File: config.mk
export PLATFORM = asap7
export DESIGN_NAME = bufg_switch_ctrl
export DESIGN_NICKNAME = d
export VERILOG_FILES = /design/src/rtl/bufg_switch_ctrl_pkg.sv /design/src/rtl/bufg_switch_ctrl_hb.sv /design/src/rtl/bufg_switch_ctrl.sv
export SDC_FILE = /design/constraint.sdc
export NUM_CORES = 1
export LEC_CHECK = 0
export BUFFER_PORTS_ARGS = -buffer_cell BUFx4_ASAP7_75t_R
export CAP_MARGIN = 5
export CORE_AREA = 1 1 6.9 7.1
export CORNER = BC
export DETAILED_ROUTE_END_ITERATION = 7
export DIE_AREA = 0 0 7.9 8.1
export PLACE_DENSITY = 0.75
export SKIP_LAST_GASP = 1
export SLEW_MARGIN = 20
export SYNTH_ARGS = -nofsm -noshare
export SYNTH_HDL_FRONTEND = slang
export SYNTH_SLANG_ARGS = --single-unit
File: constraint.sdc
# times in ps, capacitances in fF
create_clock -name clk -period 250 [get_ports clk]
set_input_delay 12.5 -clock clk [delete_from_list [all_inputs] [get_ports clk]]
set_output_delay 12.5 -clock clk [all_outputs]
set_load 10 [all_outputs]
File: src/rtl/bufg_switch_ctrl_pkg.sv
// Shared clocking package for the global clock mux sequencer.
//
// Holds the sequencer state encoding, the number of heartbeat activity
// events that count as "this clock is running", and a small helper used
// to size the shared cycle counter.
//
// Optional feature macro used by the importing RTL: BUFG_SWITCH_ALIVE_EN.
package bufg_switch_ctrl_pkg;

   // Sequencer states, in the order a full switch walks through them
   typedef enum logic [2:0] {
      IDLE  = 3'd0,
      CHECK = 3'd1,
      DROP  = 3'd2,
      ARM   = 3'd3,
      DONE  = 3'd4
   } state_t;

   // Activity events needed before a heartbeat is trusted as alive
   localparam int ACT_EVENTS = 2;

   // Largest of three cycle limits; one counter serves every timed state
   function automatic int max3(input int a, input int b, input int c);
      int m;
      m = a;
      if (b > m) m = b;
      if (c > m) m = c;
      return m;
   endfunction

endpackage

File: src/rtl/bufg_switch_ctrl_hb.sv
// hb_activity_det: heartbeat activity detector.
//
// Brings a toggling heartbeat from a foreign clock domain into clk through
// a 2-flop synchronizer, then compares the synchronized level with its
// previous value. Every change of level is one activity event.
//
// Ports:
//   clk  - control clock
//   rst  - asynchronous active-high reset
//   hb   - heartbeat, asynchronous to clk
//   evt  - one-cycle activity event in the clk domain
module hb_activity_det (
   input  logic clk,
   input  logic rst,
   input  logic hb,
   output logic evt
);

   logic [2:0] sync_q;

   // sync_q[0..1] form the synchronizer; sync_q[2] is the previous
   // synchronized level used by the edge detector
   always_ff @(posedge clk or posedge rst) begin
      if (rst) begin
         sync_q <= '0;
      end else begin
         sync_q <= {sync_q[1:0], hb};
      end
   end

   // Both inputs of the XOR are flop outputs in the clk domain
   assign evt = sync_q[2] ^ sync_q[1];

endmodule

File: src/rtl/bufg_switch_ctrl.sv
// bufg_switch_ctrl: control-clock sequencer for a two-input glitch-free
// global clock mux.
//
// Drives the mux select, clock-enable and ignore inputs so that a switch
// always deselects the current clock before selecting the target clock.
// With BUFG_SWITCH_ALIVE_EN defined, the target heartbeat must show
// activity within ALIVE_WINDOW cycles or the request is rejected with err;
// without it the request goes straight to deselection and err stays 0.
//
// Parameters:
//   INIT_SEL      - clock selected out of reset (0 or 1)
//   ALIVE_WINDOW  - cycles allowed to see target heartbeat activity
//   DROP_TIMEOUT  - cycles to wait for the current clock to go quiet
//                   normally before forcing its ignore input
//   SETTLE_CYCLES - cycles the new selection is held before completion
//
// Ports:
//   clk, rst            - control clock, asynchronous active-high reset
//   sel_req, sel        - single-cycle switch request and target index
//   hb0, hb1            - heartbeats from the clock-0/clock-1 domains
//   s0, s1              - mux select inputs
//   ce0, ce1            - mux clock enables
//   ignore0, ignore1    - mux ignore inputs
//   cur_sel             - committed clock index
//   busy                - switch in progress
//   done                - one-cycle pulse when a request completes
//   err                 - one-cycle pulse when a dead target is rejected
//
// Optional feature macro: BUFG_SWITCH_ALIVE_EN.
module bufg_switch_ctrl #(
   parameter int INIT_SEL      = 0,
   parameter int ALIVE_WINDOW  = 32,
   parameter int DROP_TIMEOUT  = 64,
   parameter int SETTLE_CYCLES = 8
) (
   input  logic clk,
   input  logic rst,
   input  logic sel_req,
   input  logic sel,
   input  logic hb0,
   input  logic hb1,
   output logic s0,
   output logic s1,
   output logic ce0,
   output logic ce1,
   output logic ignore0,
   output logic ignore1,
   output logic cur_sel,
   output logic busy,
   output logic done,
   output logic err
);

   import bufg_switch_ctrl_pkg::*;

   localparam int CNT_MAX = max3(ALIVE_WINDOW, DROP_TIMEOUT, SETTLE_CYCLES);
   localparam int CW      = $clog2(CNT_MAX + 1);
   localparam int EW      = $clog2(ACT_EVENTS + 1);

   localparam logic       INIT_BIT    = (INIT_SEL != 0);
   localparam logic [1:0] INIT_ONEHOT = INIT_BIT ? 2'b10 : 2'b01;

   localparam logic [CW-1:0] CNT_SAT    = '1;
   localparam logic [CW-1:0] DROP_LIM   = CW'(DROP_TIMEOUT);
   localparam logic [CW-1:0] SETTLE_LIM = CW'(SETTLE_CYCLES);
   localparam logic [EW-1:0] EV_SAT     = '1;
   localparam logic [EW-1:0] EV_LIM     = EW'(ACT_EVENTS);
`ifdef BUFG_SWITCH_ALIVE_EN
   localparam logic [CW-1:0] ALIVE_LIM  = CW'(ALIVE_WINDOW);
`endif

   state_t        state_q, state_n;
   logic [CW-1:0] cnt_q, cnt_n, cnt_inc;
   logic [EW-1:0] ev_q, ev_n, ev_inc;
   logic          tgt_q, tgt_n;
   logic          cur_q, cur_n;
   logic [1:0]    s_q, s_n;
   logic [1:0]    ce_q, ce_n;
   logic [1:0]    ign_q, ign_n;
   logic          busy_q, busy_n;
   logic          done_q, done_n;
`ifdef BUFG_SWITCH_ALIVE_EN
   logic          err_q, err_n;
`endif
   logic [1:0]    evt;
   logic          evt_sel;

   hb_activity_det u_hb0 (
      .clk (clk),
      .rst (rst),
      .hb  (hb0),
      .evt (evt[0])
   );

   hb_activity_det u_hb1 (
      .clk (clk),
      .rst (rst),
      .hb  (hb1),
      .evt (evt[1])
   );

   // CHECK watches the target heartbeat; DROP watches the clock being released
`ifdef BUFG_SWITCH_ALIVE_EN
   assign evt_sel = (state_q == CHECK) ? evt[tgt_q] : evt[cur_q];
`else
   assign evt_sel = evt[cur_q];
`endif

   // Both counters stop at all-ones rather than wrapping back to zero
   assign cnt_inc = (cnt_q == CNT_SAT) ? cnt_q : cnt_q + CW'(1);
   assign ev_inc  = (ev_q == EV_SAT)   ? ev_q  : ev_q + EW'(evt_sel);

   // State and output registers; every output comes straight from a flop
   always_ff @(posedge clk or posedge rst) begin
      if (rst) begin
         state_q <= IDLE;
         cnt_q   <= '0;
         ev_q    <= '0;
         tgt_q   <= INIT_BIT;
         cur_q   <= INIT_BIT;
         s_q     <= INIT_ONEHOT;
         ce_q    <= INIT_ONEHOT;
         ign_q   <= '0;
         busy_q  <= 1'b0;
         done_q  <= 1'b0;
`ifdef BUFG_SWITCH_ALIVE_EN
         err_q   <= 1'b0;
`endif
      end else begin
         state_q <= state_n;
         cnt_q   <= cnt_n;
         ev_q    <= ev_n;
         tgt_q   <= tgt_n;
         cur_q   <= cur_n;
         s_q     <= s_n;
         ce_q    <= ce_n;
         ign_q   <= ign_n;
         busy_q  <= busy_n;
         done_q  <= done_n;
`ifdef BUFG_SWITCH_ALIVE_EN
         err_q   <= err_n;
`endif
      end
   end

   // Next-state logic. Mux controls change only on state transitions, so
   // the deselect of the current clock (entering DROP) always lands at
   // least one cycle before the select of the target (entering ARM).
   always_comb begin
      state_n = state_q;
      cnt_n   = cnt_q;
      ev_n    = ev_q;
      tgt_n   = tgt_q;
      cur_n   = cur_q;
      s_n     = s_q;
      ce_n    = ce_q;
      ign_n   = ign_q;
      busy_n  = busy_q;
      done_n  = 1'b0;
`ifdef BUFG_SWITCH_ALIVE_EN
      err_n   = 1'b0;
`endif

      case (state_q)
         IDLE: begin
            cnt_n  = '0;
            ev_n   = '0;
            busy_n = 1'b0;
            if (sel_req) begin
               if (sel == cur_q) begin
                  done_n = 1'b1;
               end else begin
                  tgt_n  = sel;
                  busy_n = 1'b1;
`ifdef BUFG_SWITCH_ALIVE_EN
                  state_n = CHECK;
`else
                  state_n        = DROP;
                  s_n[cur_q]     = 1'b0;
                  ce_n[cur_q]    = 1'b0;
`endif
               end
            end
         end

`ifdef BUFG_SWITCH_ALIVE_EN
         CHECK: begin
            cnt_n = cnt_inc;
            ev_n  = ev_inc;
            if (ev_inc >= EV_LIM) begin
               state_n     = DROP;
               cnt_n       = '0;
               ev_n        = '0;
               s_n[cur_q]  = 1'b0;
               ce_n[cur_q] = 1'b0;
            end else if (cnt_inc >= ALIVE_LIM) begin
               state_n = IDLE;
               cnt_n   = '0;
               ev_n    = '0;
               busy_n  = 1'b0;
               err_n   = 1'b1;
            end
         end
`endif

         DROP: begin
            cnt_n = cnt_inc;
            ev_n  = ev_inc;
            if (ev_inc >= EV_LIM || cnt_inc >= DROP_LIM) begin
               state_n     = ARM;
               cnt_n       = '0;
               ev_n        = '0;
               s_n[tgt_q]  = 1'b1;
               ce_n[tgt_q] = 1'b1;
               // The old clock never confirmed it let go: force the mux past it
               if (ev_inc < EV_LIM) begin
                  ign_n[cur_q] = 1'b1;
               end
            end
         end

         ARM: begin
            cnt_n = cnt_inc;
            if (cnt_inc >= SETTLE_LIM) begin
               state_n = DONE;
               cnt_n   = '0;
               cur_n   = tgt_q;
               ign_n   = '0;
            end
         end

         DONE: begin
            state_n = IDLE;
            busy_n  = 1'b0;
            done_n  = 1'b1;
         end

         default: begin
            state_n = IDLE;
         end
      endcase
   end

   assign s0      = s_q[0];
   assign s1      = s_q[1];
   assign ce0     = ce_q[0];
   assign ce1     = ce_q[1];
   assign ignore0 = ign_q[0];
   assign ignore1 = ign_q[1];
   assign cur_sel = cur_q;
   assign busy    = busy_q;
   assign done    = done_q;
`ifdef BUFG_SWITCH_ALIVE_EN
   assign err     = err_q;
`else
   assign err     = 1'b0;
`endif

endmodule

## After elaboration in Yosys (flattened, before gate mapping)

Cells that the tools add are included.

| operators by class | value |
|---|---|
| reductions and logical operators | 13 |
| order comparisons | 8 |
| muxes and demuxes | 36 |
| eq/ne operators | 11 |
| bitwise operators | 9 |
| $add $sub $neg | 2 |

Operator list:

| operator | count |
|---|---|
| two-way mux 2 bit | 11 |
| two-way mux 7 bit | 3 |
| one-hot mux 7 bit (3 select lines) | 1 |
| one-hot mux 2 bit (2 select lines) | 4 |
| two-way mux 3 bit | 4 |
| AND reduction 4 bit | 3 |
| inequality test 2 bit (second input constant) | 5 |
| one-hot mux 3 bit (3 select lines) | 1 |
| two-way mux 1 bit | 8 |
| adder 7 x 1 -> 7 bit (second input constant) | 1 |
| equality test 7 bit (second input constant) | 1 |
| greater-or-equal comparator 7 x 4 -> 1 bit (second input constant) | 1 |
| greater-or-equal comparator 7 bit (second input constant) | 1 |
| equality test 3 x 2 -> 1 bit (second input constant) | 2 |
| OR 2 bit | 3 |
| nonzero test 2 bit | 3 |
| bitwise AND 2 bit | 2 |
| less-than comparator 1 x 2 -> 1 bit (second input constant) | 2 |
| one-hot mux 1 bit (2 select lines) | 2 |
| equality test 3 bit (second input constant) | 1 |
| logical NOT 3 bit | 1 |
| AND reduction 3 bit | 1 |
| nonzero test 3 bit | 1 |
| adder 2 x 1 -> 2 bit | 1 |
| other kinds (12) | 16 |

| storage, ports and cells | value |
|---|---|
| register bits after elaboration | 28 |
| output and inout port bits | 10 |
| input port bits | 6 |

## Longest topological paths before layout

Gate-level depths: netlist (run 1).

| logic depth | value |
|---|---|
| depth after elaboration | 9 |
| mapped depth | 6 |
| gate-level depth less buffers | 5 |

## Hierarchy

Synthesis (run 1) repeated with hierarchy kept, for this count alone.

| second synthesis, totals | value |
|---|---|
| cells, all modules | 135 |
| area, all modules | 19.144 µm² |

Modules (own cells, without submodules):

| module | cells an instance | instances | area an instance (µm²) |
|---|---|---|---|
| bufg_switch_ctrl | 119 | 1 | 16.169 |
| hb_activity_det | 8 | 2 | 1.487 |

## Worst setup path after synthesis (run 1)

OpenSTA, ideal clock, no wires.

| timing | value |
|---|---|
| path kind | register -> register |
| from | register cur_q, in the netlist cur_sel |
| to | register ign_q[1] |
| setup slack | 46.6 ps |
| clock period less this slack | 203.4 ps |
| cell stages (with the launch flop) | 6 |
| arrival time | 188.6 ps |
| buffers on the path | 0 |
| required time | 235.2 ps |
| library setup time | 14.8 ps |
| cells stage by stage | DFFASRHQNx1 > INVx1 > OR3x1 > AND4x1 > AND3x1 > OA21x2 |

| between the ends | value |
|---|---|
| longest elaborated chain between the ends | 8 |

RTL lines:

| what | RTL line | text |
|---|---|---|
| from (decl) | bufg_switch_ctrl.sv:76 | `logic cur_q, cur_n;` |
| from (signal assigned) | bufg_switch_ctrl.sv:134 | `cur_q <= cur_n;` |
| two-way mux 1 bit (implied by the code) (tied with other cells) | bufg_switch_ctrl.sv:106 | `assign evt_sel = evt[cur_q];` |
| two-way mux 1 bit (implied by the code) / logical AND 1 bit (equally long branches) | bufg_switch_ctrl.sv:106, bufg_switch_ctrl.sv:217 |  |
| adder 2 x 1 -> 2 bit / two-way mux 1 bit (equally long branches) | bufg_switch_ctrl.sv:111, bufg_switch_ctrl.sv:217 |  |
| two-way mux 2 bit / demux 1 bit (select 1 bit) (equally long branches) | bufg_switch_ctrl.sv:111, bufg_switch_ctrl.sv:217 |  |
| greater-or-equal comparator 2 bit / OR 2 bit (equally long branches) | n/a |  |
| logical OR 1 bit / two-way mux 2 bit (equally long branches) | bufg_switch_ctrl.sv:209, bufg_switch_ctrl.sv:216 |  |
| inequality test 2 bit (no line) / two-way mux 2 bit (equally long branches) | n/a |  |
| AND reduction 4 bit (no line) / one-hot mux 2 bit (2 select lines) (equally long branches) | n/a |  |
| to (signal assigned) | bufg_switch_ctrl.sv:137 | `ign_q <= ign_n;` |
| to (decl) | bufg_switch_ctrl.sv:79 | `logic [1:0] ign_q, ign_n;` |

Several ways; a longest one is shown, not always the timed one. The select of a mux whose other input is x is not followed.
A chain may end at the register's enable or synchronous reset.

## Worst setup path after layout (run 1)

| timing | value |
|---|---|
| from | register cnt_q[0] |
| to | register s_q[1] |

| between the ends | value |
|---|---|
| longest elaborated chain between the ends | 6 |

RTL lines:

| what | RTL line | text |
|---|---|---|
| from (decl) | bufg_switch_ctrl.sv:73 | `logic [CW-1:0] cnt_q, cnt_n, cnt_inc;` |
| from (signal assigned) | bufg_switch_ctrl.sv:131 | `cnt_q <= cnt_n;` |
| adder 7 x 1 -> 7 bit / equality test 7 bit (equally long branches) | bufg_switch_ctrl.sv:110 | `assign cnt_inc = (cnt_q == CNT_SAT) ? cnt_q : cnt_q + CW'(1);` |
| two-way mux 7 bit * | bufg_switch_ctrl.sv:110 |  |
| greater-or-equal comparator 7 bit * | bufg_switch_ctrl.sv:209 | `if (ev_inc >= EV_LIM \|\| cnt_inc >= DROP_LIM) begin` |
| logical OR 1 bit * | bufg_switch_ctrl.sv:209 |  |
| inequality test 2 bit (no line) * | n/a |  |
| AND reduction 4 bit (no line) * | n/a |  |
| to (signal assigned) | bufg_switch_ctrl.sv:135 | `s_q <= s_n;` |
| to (decl) | bufg_switch_ctrl.sv:77 | `logic [1:0] s_q, s_n;` |

Mark *: on every way between the ends. The rest lies on a longest branch, timed or not.

==> results of run 1 <==
==> final timing paths <==
kind / startpoint / endpoint / cells past startpoint
worst min register to register: u_hb0.sync_q[0] / u_hb0.sync_q[1] / 1
min in group clk: sel_req / done / 4
worst max-delay path: cnt_q[0] / s_q[1] / 5
max in group asynchronous: rst / cnt_q[5] / 4
worst max register to register: cnt_q[0] / s_q[1] / 5
worst min-delay path: rst / u_hb1.sync_q[0] / 3
==> power groups by stage <==
stage          clock, uW  combinational [uW]  sequential, uW
6_report            80.5                 331             223
5_1_grt             84.9                 342             227
4_1_cts             80.8                 330             223
3_5_place_dp           0                 327             227
3_3_place_gp           0                 324             226
2_1_floorplan          0                 275             221
==> layout by cell type, fill, tap and decap left out, drive strengths merged <==
cell and instances:
OR2 1, AO22 1, AO32 2, AO21 11, AO221 1, AOI21 3, NAND2 5, AND4 3
XNOR2 3, OA21 7, OR4 4, OR3 7, BUF 28, INV 26, DFFASRHQN 26, TIELO 1
OAI21 3, NOR2 4, TIEHI 26, AND2 3, AND3 8, AND5 1, OA211 1, AOI211 2
==> critical path, stage by stage, from the launching register on <==
cell and delay (ps):
DFFASRHQNx1 56, OR3x1 42, OA211x2 28, AND3x2 19
OR4x2 35, AOI211x1 11
==> cell families (layout without fill, tap and decap cells) <==
kind of cell / after synthesis / after routing / synth area share, %
XOR/XNOR: 3 / 3 / 2.59
flip-flops: 26 / 26 / 53.1
buffers and inverters: 29 / 54 / 7.77
AO/OA/AOI/OAI: 31 / 31 / 18.1
AND/OR/NAND/NOR: 36 / 36 / 18.0
other: 2 / 27 / 0.471
==> what timing repair did <==
item / in CTS / in global routing
hold buffers: 7 / 1
hold endpoints to repair: 13 / 1
endpoints found under the setup margin: 0 / 0
==> area by class of cell <==
class                   count  area (sq um)  area share, %
clock buffers               4         0.394           1.69
multi-input cells          70          7.19           30.9
inverters                  26          1.14           4.90
flip-flops and latches     26          9.86           42.4
repair buffers             24          2.19           9.42
well taps                  44          1.28           5.52
tie cells                  27          1.18           5.08
==> sequential cells by signal, summed over array words and instances, names as in the netlist <==
signal and flops:
ev_q 1, done 1, busy 1, u_hb0.sync_q 3, cnt_q 6, ign_q 2
state_q 3, ce_q 2, s_q 2, cur_sel 1, u_hb1.sync_q 3, tgt_q 1
==> synth_stat cells, drive strengths merged <==
| cell type | number | area (sq um) |
|---|---|---|
| DFFASRHQN | 26 | 9.86 |
| AND4 | 3 | 0.321 |
| AO32 | 2 | 0.233 |
| NOR2 | 4 | 0.350 |
| AND3 | 8 | 0.714 |
| OAI21 | 3 | 0.350 |
| TIELO | 1 | 0.0437 |
| AO221 | 1 | 0.160 |
| AO21 | 11 | 0.962 |
| BUF | 3 | 0.306 |
| OR2 | 1 | 0.0875 |
| INV | 26 | 1.14 |
| OA21 | 7 | 0.714 |
| AO22 | 1 | 0.131 |
| AOI211 | 2 | 0.350 |
| OA211 | 1 | 0.117 |
| XNOR2 | 3 | 0.481 |
| OR3 | 7 | 0.612 |
| AOI21 | 3 | 0.350 |
| TIEHI | 1 | 0.0437 |
| OR4 | 4 | 0.437 |
| AND2 | 3 | 0.262 |
| AND5 | 1 | 0.117 |
| NAND2 | 5 | 0.437 |
==> per-stage QoR <==
stage          total power, uW  setup WS [ps]  hold WS, ps  util, %
2_1_floorplan              496           46.6         2.53        -
3_3_place_gp               550           54.1         18.8     64.2
3_5_place_dp               554           51.1         18.8     64.2
4_1_cts                    634           46.0        0.730     66.8
5_1_grt                    654           41.8       0.0360     67.0
6_report                   635           44.7        0.877     67.0
==> per-layer routing <==
metal / global-route usage [%] / wire length, microns / up-vias
M1: - / - / 495
M2: 13.3 / 109 / 705
M3: 13.0 / 158 / 60
M4: 1.95 / 22 / 11
M5: 2.04 / 9 / 0
M6: 0 / 0 / 0
M7: 0 / 0 / -
==> qor.csv, run 1 <==
stage,metric,value,unit
worst_setup_path,r2r_slack,45,ps
timing,rsz0062_at_grt,no,
global_route,grt_max_degree,17,
finish,final_layout_size_suffix_gt1_share,27.1,%
finish,fillers,167,
die,die_x,7.90,microns
route,wire_per_inst,1.35,microns
die,die_area,64.0,sq um
clock_network,root_buffer,BUFx2,
clock_network,clkSinkCount,26,
synthesis,ys_seq_area_share,53.1,%
finish,final_area,23.2,sq um
power,p_int,360,uW
worst_setup_path,start_kind,register,
die,pin_count,16,
timing,final_hold_viol_count,0,
power,p_sw_share,43.3,%
die,start_util,53.6,%
route,vias,1271,
global_route,globalRouteOverflowTotal,0,
finish,n_antenna_cell,0,
global_route,grtUsageTotal,6.19,%
global_route,grt_pass1_vias,1215,
synthesis,synth_seq_cells,26,
run,cap_violations,0,
route,drcViolationCount,0,
clock_network,clk_latency,37,ps
power,power_frac_comb,52.2,%
timing,final_max_slew_viol_count,0,
clock_network,h-tree-depth,1,
die,core,34.6,sq um
clock_network,cts_resized,0,
timing,tightest_slew,68.5,ps
finish,synthToLayoutAreaGrowth,25.0,%
worst_setup_path,crit_fanout,8,
timing,timing.fmax,4870,MHz
clock_network,cts_setup_buffers,0,
worst_setup_path,arrival,229,ps
route,drt_wl_total,299,microns
power,powerDensity,27300,nW/um^2
die,fp-row-count,22,
route,initialDrtViolationCount,29,
timing,period_share,82.1,%
route,antenna_left,0,
place,port_buffers,14,
run_status,status,"finished, final reports clean",
global_route,grt_first_pass_wirelength,518,microns
timing,min_period,205,ps
synthesis,ys_types,29,
die,die_h,8.10,microns
synthesis,syn_area,18.6,sq um
worst_setup_path,cp.required,274,ps
synthesis,synthesis.instances,127,
place,placed_cell_area,22.2,sq um
clock_network,cts_buffers,3,
timing,fin_skew,3.38,ps
power,p_leak,0.0105,uW
place,gp_congestion,0.487,
worst_setup_path,path_class,reg2reg,
route,routed_via_density,5.75,
place,hpwl,234,microns
synthesis,syn-mean-instance-area,0.146,sq um
power,p_clk_share,12.7,%
place,dpl.cell_count,209,
power,ir_drop,0.0134,V
timing,setup_violations,0,
finish,final_cells,221,
timing,slew_headroom,78.6,%
finish,layout.nets,184,
clock_network,cts_tree,done,
clock_network,clockBufferDepth,2,
clock_network,path_clk_slew,31,ps
hold_path,hp-class,in2async,
route,first_pass_iters,2,
power,p_sw,275,uW
power,seq_power_share,35.1,%
timing,tns,0,ps
synthesis,yosysWarnings,1,
worst_setup_path,endpoint_kind,register,
Power figures use the tool's default switching activity.
==> run 2: changes to the inputs <==
==> constraint.sdc (replaced) <==
# times in ps, capacitances in fF
create_clock -name clk -period 200 [get_ports clk]
set_input_delay 10 -clock clk [delete_from_list [all_inputs] [get_ports clk]]
set_output_delay 10 -clock clk [all_outputs]
set_load 10 [all_outputs]
==> run 2 against run 1 <==
  * Critical path depth unchanged
  * Combinational power is 30% higher
  * Sequential share of layout area fell by 0.66 points
  * First-iteration DRC count increased by 52%
  * Die area unchanged
  * Largest cell class unchanged
  * Largest power group unchanged
==> qor.csv, run 2 (synthesis gave the netlist of run 1 again) <==
stage,metric,value,unit
timing,timing.fmax,5150,MHz
worst_setup_path,path_class,reg2reg,
route,route.m4.wl,28,microns
global_route,grt_first_pass_wirelength,548,microns
worst_setup_path,endpoint_kind,register,
route,antenna_left,0,
die,die_area,64.0,sq um
finish,largest_reg_flops,6,
route,drcViolationCount,0,
clock_network,clk_latency,37,ps
power,p_leak,0.0109,uW
global_route,grt_pass1_vias,1294,
hold_path,hp-class,in2reg,
timing,slew_headroom,75.1,%
global_route,globalRouteOverflowTotal,0,
run_status,status,"finished, final reports clean",
place,dpl.cell_count,213,
worst_setup_path,critPathLaunch,cnt_q[3],
die,pin_count,16,
global_route,grt_max_degree,15,
route,initialDrtViolationCount,44,
place,hpwl,251,microns
die,core,34.6,sq um
place,port_buffers,14,
finish,final_layout_size_suffix_gt1_share,29.3,%
timing,final_hold_viol_count,0,
timing,fin_skew,4.34,ps
route,routed_via_density,5.67,
power,powerDensity,34100,nW/um^2
worst_setup_path,arrival,217,ps
clock_network,cts_tree,done,
place,gp_congestion,0.490,
finish,final_cells,225,
route,wire_per_inst,1.39,microns
clock_network,clockBufferDepth,2,
timing,tns,0,ps
finish,mostFrequentLayoutCells,"DFFASRHQNx1 (26), TIEHIx1 (26), INVx1 (25)",
worst_setup_path,r2r_slack,6,ps
route,first_pass_iters,4,
clock_network,cts_resized,0,
worst_setup_path,cp-endpoint,s_q[1],
clock_network,root_buffer,BUFx2,
timing,rsz0062_at_grt,no,
die,die_x,7.90,microns
clock_network,cts_buffers,3,
finish,layout.nets,188,
power,ir_drop,0.0156,V
route,dr_wl_m3,173,microns
clock_network,h-tree-depth,1,
worst_setup_path,cp.required,223,ps
finish,top_register,cnt_q,
timing,min_period,194,ps
route,wl_m2,102,microns
clock_network,cts_setup_buffers,0,
route,vias,1275,
clock_network,path_clk_slew,32,ps
finish,fillers,191,
worst_setup_path,r2r_end,s_q[1],
timing,period_share,97.0,%
die,die_h,8.10,microns
die,start_util,53.6,%
worst_setup_path,r2r_start,cnt_q[3],
clock_network,clkSinkCount,26,
timing,tightest_slew,79.6,ps
timing,setup_violations,0,
finish,postLayoutCoreUtil,68.1,%
global_route,grtUsageTotal,6.61,%
timing,final_max_slew_viol_count,0,
worst_setup_path,crit_fanout,6,
worst_setup_path,r2r_cells,5,
die,fp-row-count,22,
route,drt_wl_total,312,microns
worst_setup_path,start_kind,register,
run,cap_violations,0,
finish,synthToLayoutAreaGrowth,27.0,%
finish,n_antenna_cell,0,
==> run 2: worst min-delay path by stage <==
stage / from / depth (start not counted) / endpoint / slack, ps
after CTS: sel_req / 4 / done / 0.3
after global routing: sel_req / 4 / done / 0.3
after floorplan: hb0 / 0 / u_hb0.sync_q[0] / 0.03
final: sel_req / 4 / done / 1
after global placement: hb1 / 1 / u_hb1.sync_q[0] / 16
after detailed placement: hb1 / 1 / u_hb1.sync_q[0] / 16
==> run 2: per-layer routing <==
metal	GRT usage [%]	up-vias	part of all wire [%]
M1	-	503	-
M2	13.9	705	33
M3	14.8	58	55
M4	1.75	9	9.0
M5	1.52	0	2.2
M6	0	0	0
M7	0	-	0
==> run 2: area by class of cell <==
type | count | area (sq um) | share of cell area, %
Timing Repair Buffer | 28 | 2.54 | 10.8
Sequential cell | 26 | 9.86 | 41.8
Tie cell | 27 | 1.18 | 5.01
Tap cell | 44 | 1.28 | 5.44
Inverter | 26 | 1.15 | 4.88
Clock buffer | 4 | 0.394 | 1.67
Multi-Input combinational cell | 70 | 7.19 | 30.5
==> run 2: critical path: stages, from the launching register on <==
cell         delay [ps]
DFFASRHQNx1          58
OR3x1                33
OA211x2              26
AND3x2               19
OR4x2                34
AOI211x1             11
==> run 2: per-stage QoR <==
| stage | total power [uW] | instance area, sq um | setup WS [ps] | hold slack [ps] |
|---|---|---|---|---|
| 2_1_floorplan | 621 | 19.7 | 12.7 | 0.0282 |
| 3_3_place_gp | 699 | 22.6 | 13.1 | 16.3 |
| 3_5_place_dp | 706 | 22.6 | 11.8 | 16.3 |
| 4_1_cts | 806 | 23.6 | 6.65 | 0.288 |
| 5_1_grt | 830 | 23.6 | 2.08 | 0.286 |
| 6_report | 804 | 23.6 | 5.98 | 1.03 |
==> run 2: where the power goes <==
part           switching [uW]  internal, uW  leakage, uW
combinational             243           187      0.00775
clock                    56.4          43.1     0.000283
sequential               45.6           228      0.00289
==> run 2: timing repair <==
action | in CTS | in global routing
endpoints found under the setup margin | 0 | 0
endpoints found under the hold margin | 15 | 0
hold buffers | 8 | 0
==> run 3: changes to the inputs <==
--- a/config.mk
+++ b/config.mk
@@ -11,7 +11,7 @@
 export CORNER = BC
 export DETAILED_ROUTE_END_ITERATION = 7
 export DIE_AREA = 0 0 7.9 8.1
-export PLACE_DENSITY = 0.75
+export PLACE_DENSITY = 0.87
 export SKIP_LAST_GASP = 1
 export SLEW_MARGIN = 20
 export SYNTH_ARGS = -nofsm -noshare
==> run 3 against run 2 <==
  * Maximum frequency down 0.72%
  * Clock power is 16% lower
  * First-iteration DRC count down 9.1%
  * Sequential power is essentially flat
  * Combinational power hardly changed
  * Global-route usage rose by 0.15 points
  * Clock skew decreased by 1.1 ps
  * Die area unchanged
  * Worst setup slack worse by 1.4 ps
  * Utilization grew 0.17 points
  * Wire length up 2.6%
  * Critical path depth stayed put
  * Highest routed layer unchanged
==> qor.csv, run 3 (synthesis gave the netlist of run 1 again) <==
stage,metric,value,unit
run_status,status,"finished, final reports clean",
timing,min_period,195,ps
global_route,grt_first_pass_wirelength,556,microns
finish,final_layout_size_suffix_gt1_share,30.1,%
timing,period_share,97.7,%
worst_setup_path,cp.required,224,ps
die,pin_count,16,
finish,layout.nets,190,
timing,slew_headroom,73.4,%
place,hpwl,250,microns
place,gp_congestion,0.484,
worst_setup_path,r2r_start,cnt_q[3],
worst_setup_path,crit_fanout,6,
finish,synthToLayoutAreaGrowth,27.3,%
route,dr_wl_m3,167,microns
clock_network,clkSinkCount,26,
place,preCtsSetupSlack,10.7,ps
clock_network,cts_buffers,3,
finish,largest_reg_flops,6,
place,port_buffers,14,
finish,n_antenna_cell,0,
route,route.m4.wl,30,microns
finish,mostFrequentLayoutCells,"DFFASRHQNx1 (26), TIEHIx1 (26), INVx1 (25)",
power,p_leak,0.0110,uW
worst_setup_path,arrival,220,ps
global_route,grtUsageTotal,6.76,%
power,ir_drop,0.0171,V
worst_setup_path,crit_cells,5,
global_route,grt_max_degree,16,
route,drcViolationCount,0,
hold_path,hp-class,in2async,
route,first_pass_iters,2,
worst_setup_path,path_class,reg2reg,
worst_setup_path,path_cells,OR3x1 -> OA211x2 -> AND3x2 -> OR4x2 -> AOI211x1,
timing,timing.fmax,5120,MHz
route,routed_via_density,5.74,
timing,rsz0062_at_grt,no,
power,seq_power_share,34.7,%
worst_setup_path,crit_buf_inv,0,
clock_network,clk_latency,37,ps
clock_network,root_buffer,BUFx2,
route,wire_per_inst,1.41,microns
timing,final_max_slew_viol_count,0,
power,p_sw,352,uW
finish,fillers,170,
die,fp-row-count,22,
power,p_clk_share,10.6,%
route,vias,1302,
worst_setup_path,r2r_slack,5,ps
die,start_util,53.6,%
global_route,grt_pass1_vias,1296,
route,wl_m2,114,microns
clock_network,clockBufferDepth,2,
clock_network,path_clk_slew,32,ps
worst_setup_path,r2r_cells,5,
route,antenna_left,0,
power,power_frac_comb,54.7,%
place,placed_cell_area,22.7,sq um
timing,final_hold_viol_count,0,
timing,tns,0,ps
timing,timing.hold.ws,1.29,ps
die,core,34.6,sq um
worst_setup_path,max_stage_delay,58,ps
timing,fin_skew,3.27,ps
timing,fin_ws,4.58,ps
timing,setup_violations,0,
worst_setup_path,start_kind,register,
power,p_sw_share,44.5,%
clock_network,cts_tree,done,
worst_setup_path,r2r_end,ce_q[1],
power,powerDensity,33500,nW/um^2
finish,final_area,23.6,sq um
global_route,globalRouteOverflowTotal,0,
die,die_area,64.0,sq um
clock_network,h-tree-depth,1,
run,cap_violations,0,
route,initialDrtViolationCount,40,
die,die_x,7.90,microns
timing,tightest_slew,85.1,ps
die,die_h,8.10,microns
worst_setup_path,critical_path.top_delay_family,simple AND/OR/NAND/NOR gates,
power,p_int,439,uW
clock_network,cts_setup_buffers,0,
finish,top_register,cnt_q,
worst_setup_path,endpoint_kind,register,
route,drt_wl_total,320,microns
worst_setup_path,crit_slowest_cell,DFFASRHQNx1,
[run 3: worst reg2reg max path, stage by stage, from the launching register on]
cell and delay [ps]:
DFFASRHQNx1 58, OR3x1 33, OA211x2 26, AND3x2 19
OR4x2 35, AOI211x1 11
[run 3: cell type report]
class	instances	area, sq um	area share, %
Clock buffer	3	0.219	0.925
Clock inverter	1	0.0729	0.308
Inverter	26	1.15	4.87
Multi-Input combinational cell	70	7.19	30.4
Sequential cell	26	9.86	41.7
Tap cell	44	1.28	5.43
Tie cell	27	1.18	4.99
Timing Repair Buffer	30	2.70	11.4
[run 3: how the worst max path moves through the flow]
stage                        start      end  slack, ps
after global placement    cnt_q[3]  ce_q[1]         14
after detailed placement  cnt_q[3]   s_q[1]         11
after global routing      cnt_q[3]  ce_q[1]          1
after CTS                 cnt_q[3]  ce_q[1]          6
final                     cnt_q[3]  ce_q[1]          5
after floorplan           cnt_q[0]  ce_q[1]         13
[run 3: layer usage]
layer	vias up	global-route usage [%]	part of all wire (%)
M7	-	0	0
M6	0	0	0
M5	0	1.98	2.2
M4	11	2.15	9.4
M3	66	14.1	52
M2	718	14.8	36
M1	507	-	-
[run 3: power by group through the flow]
stage                     Clock (uW)  Combinational, uW  Sequential [uW]
after global placement             0                419              277
after detailed placement           0                427              280
after CTS                       85.4                432              274
after floorplan                    0                344              277
final                           83.7                433              275
after global routing            90.9                449              278
[run 3: metrics by stage]
| stage | cells | utilization [%] | total power, uW |
|---|---|---|---|
| floorplan | 152 | - | 621 |
| global placement | 214 | 65.5 | 697 |
| detailed placement | 214 | 65.5 | 706 |
| CTS | 227 | 68.3 | 792 |
| global route | 227 | 68.3 | 818 |
| finish | 227 | 68.3 | 792 |
[run 3: timing repair]
item | 4_1_cts | 5_1_grt
hold endpoints to repair | 16 | 0
hold buffers | 9 | 0
gates resized for setup | 0 | 0
setup endpoints to repair | 0 | 0
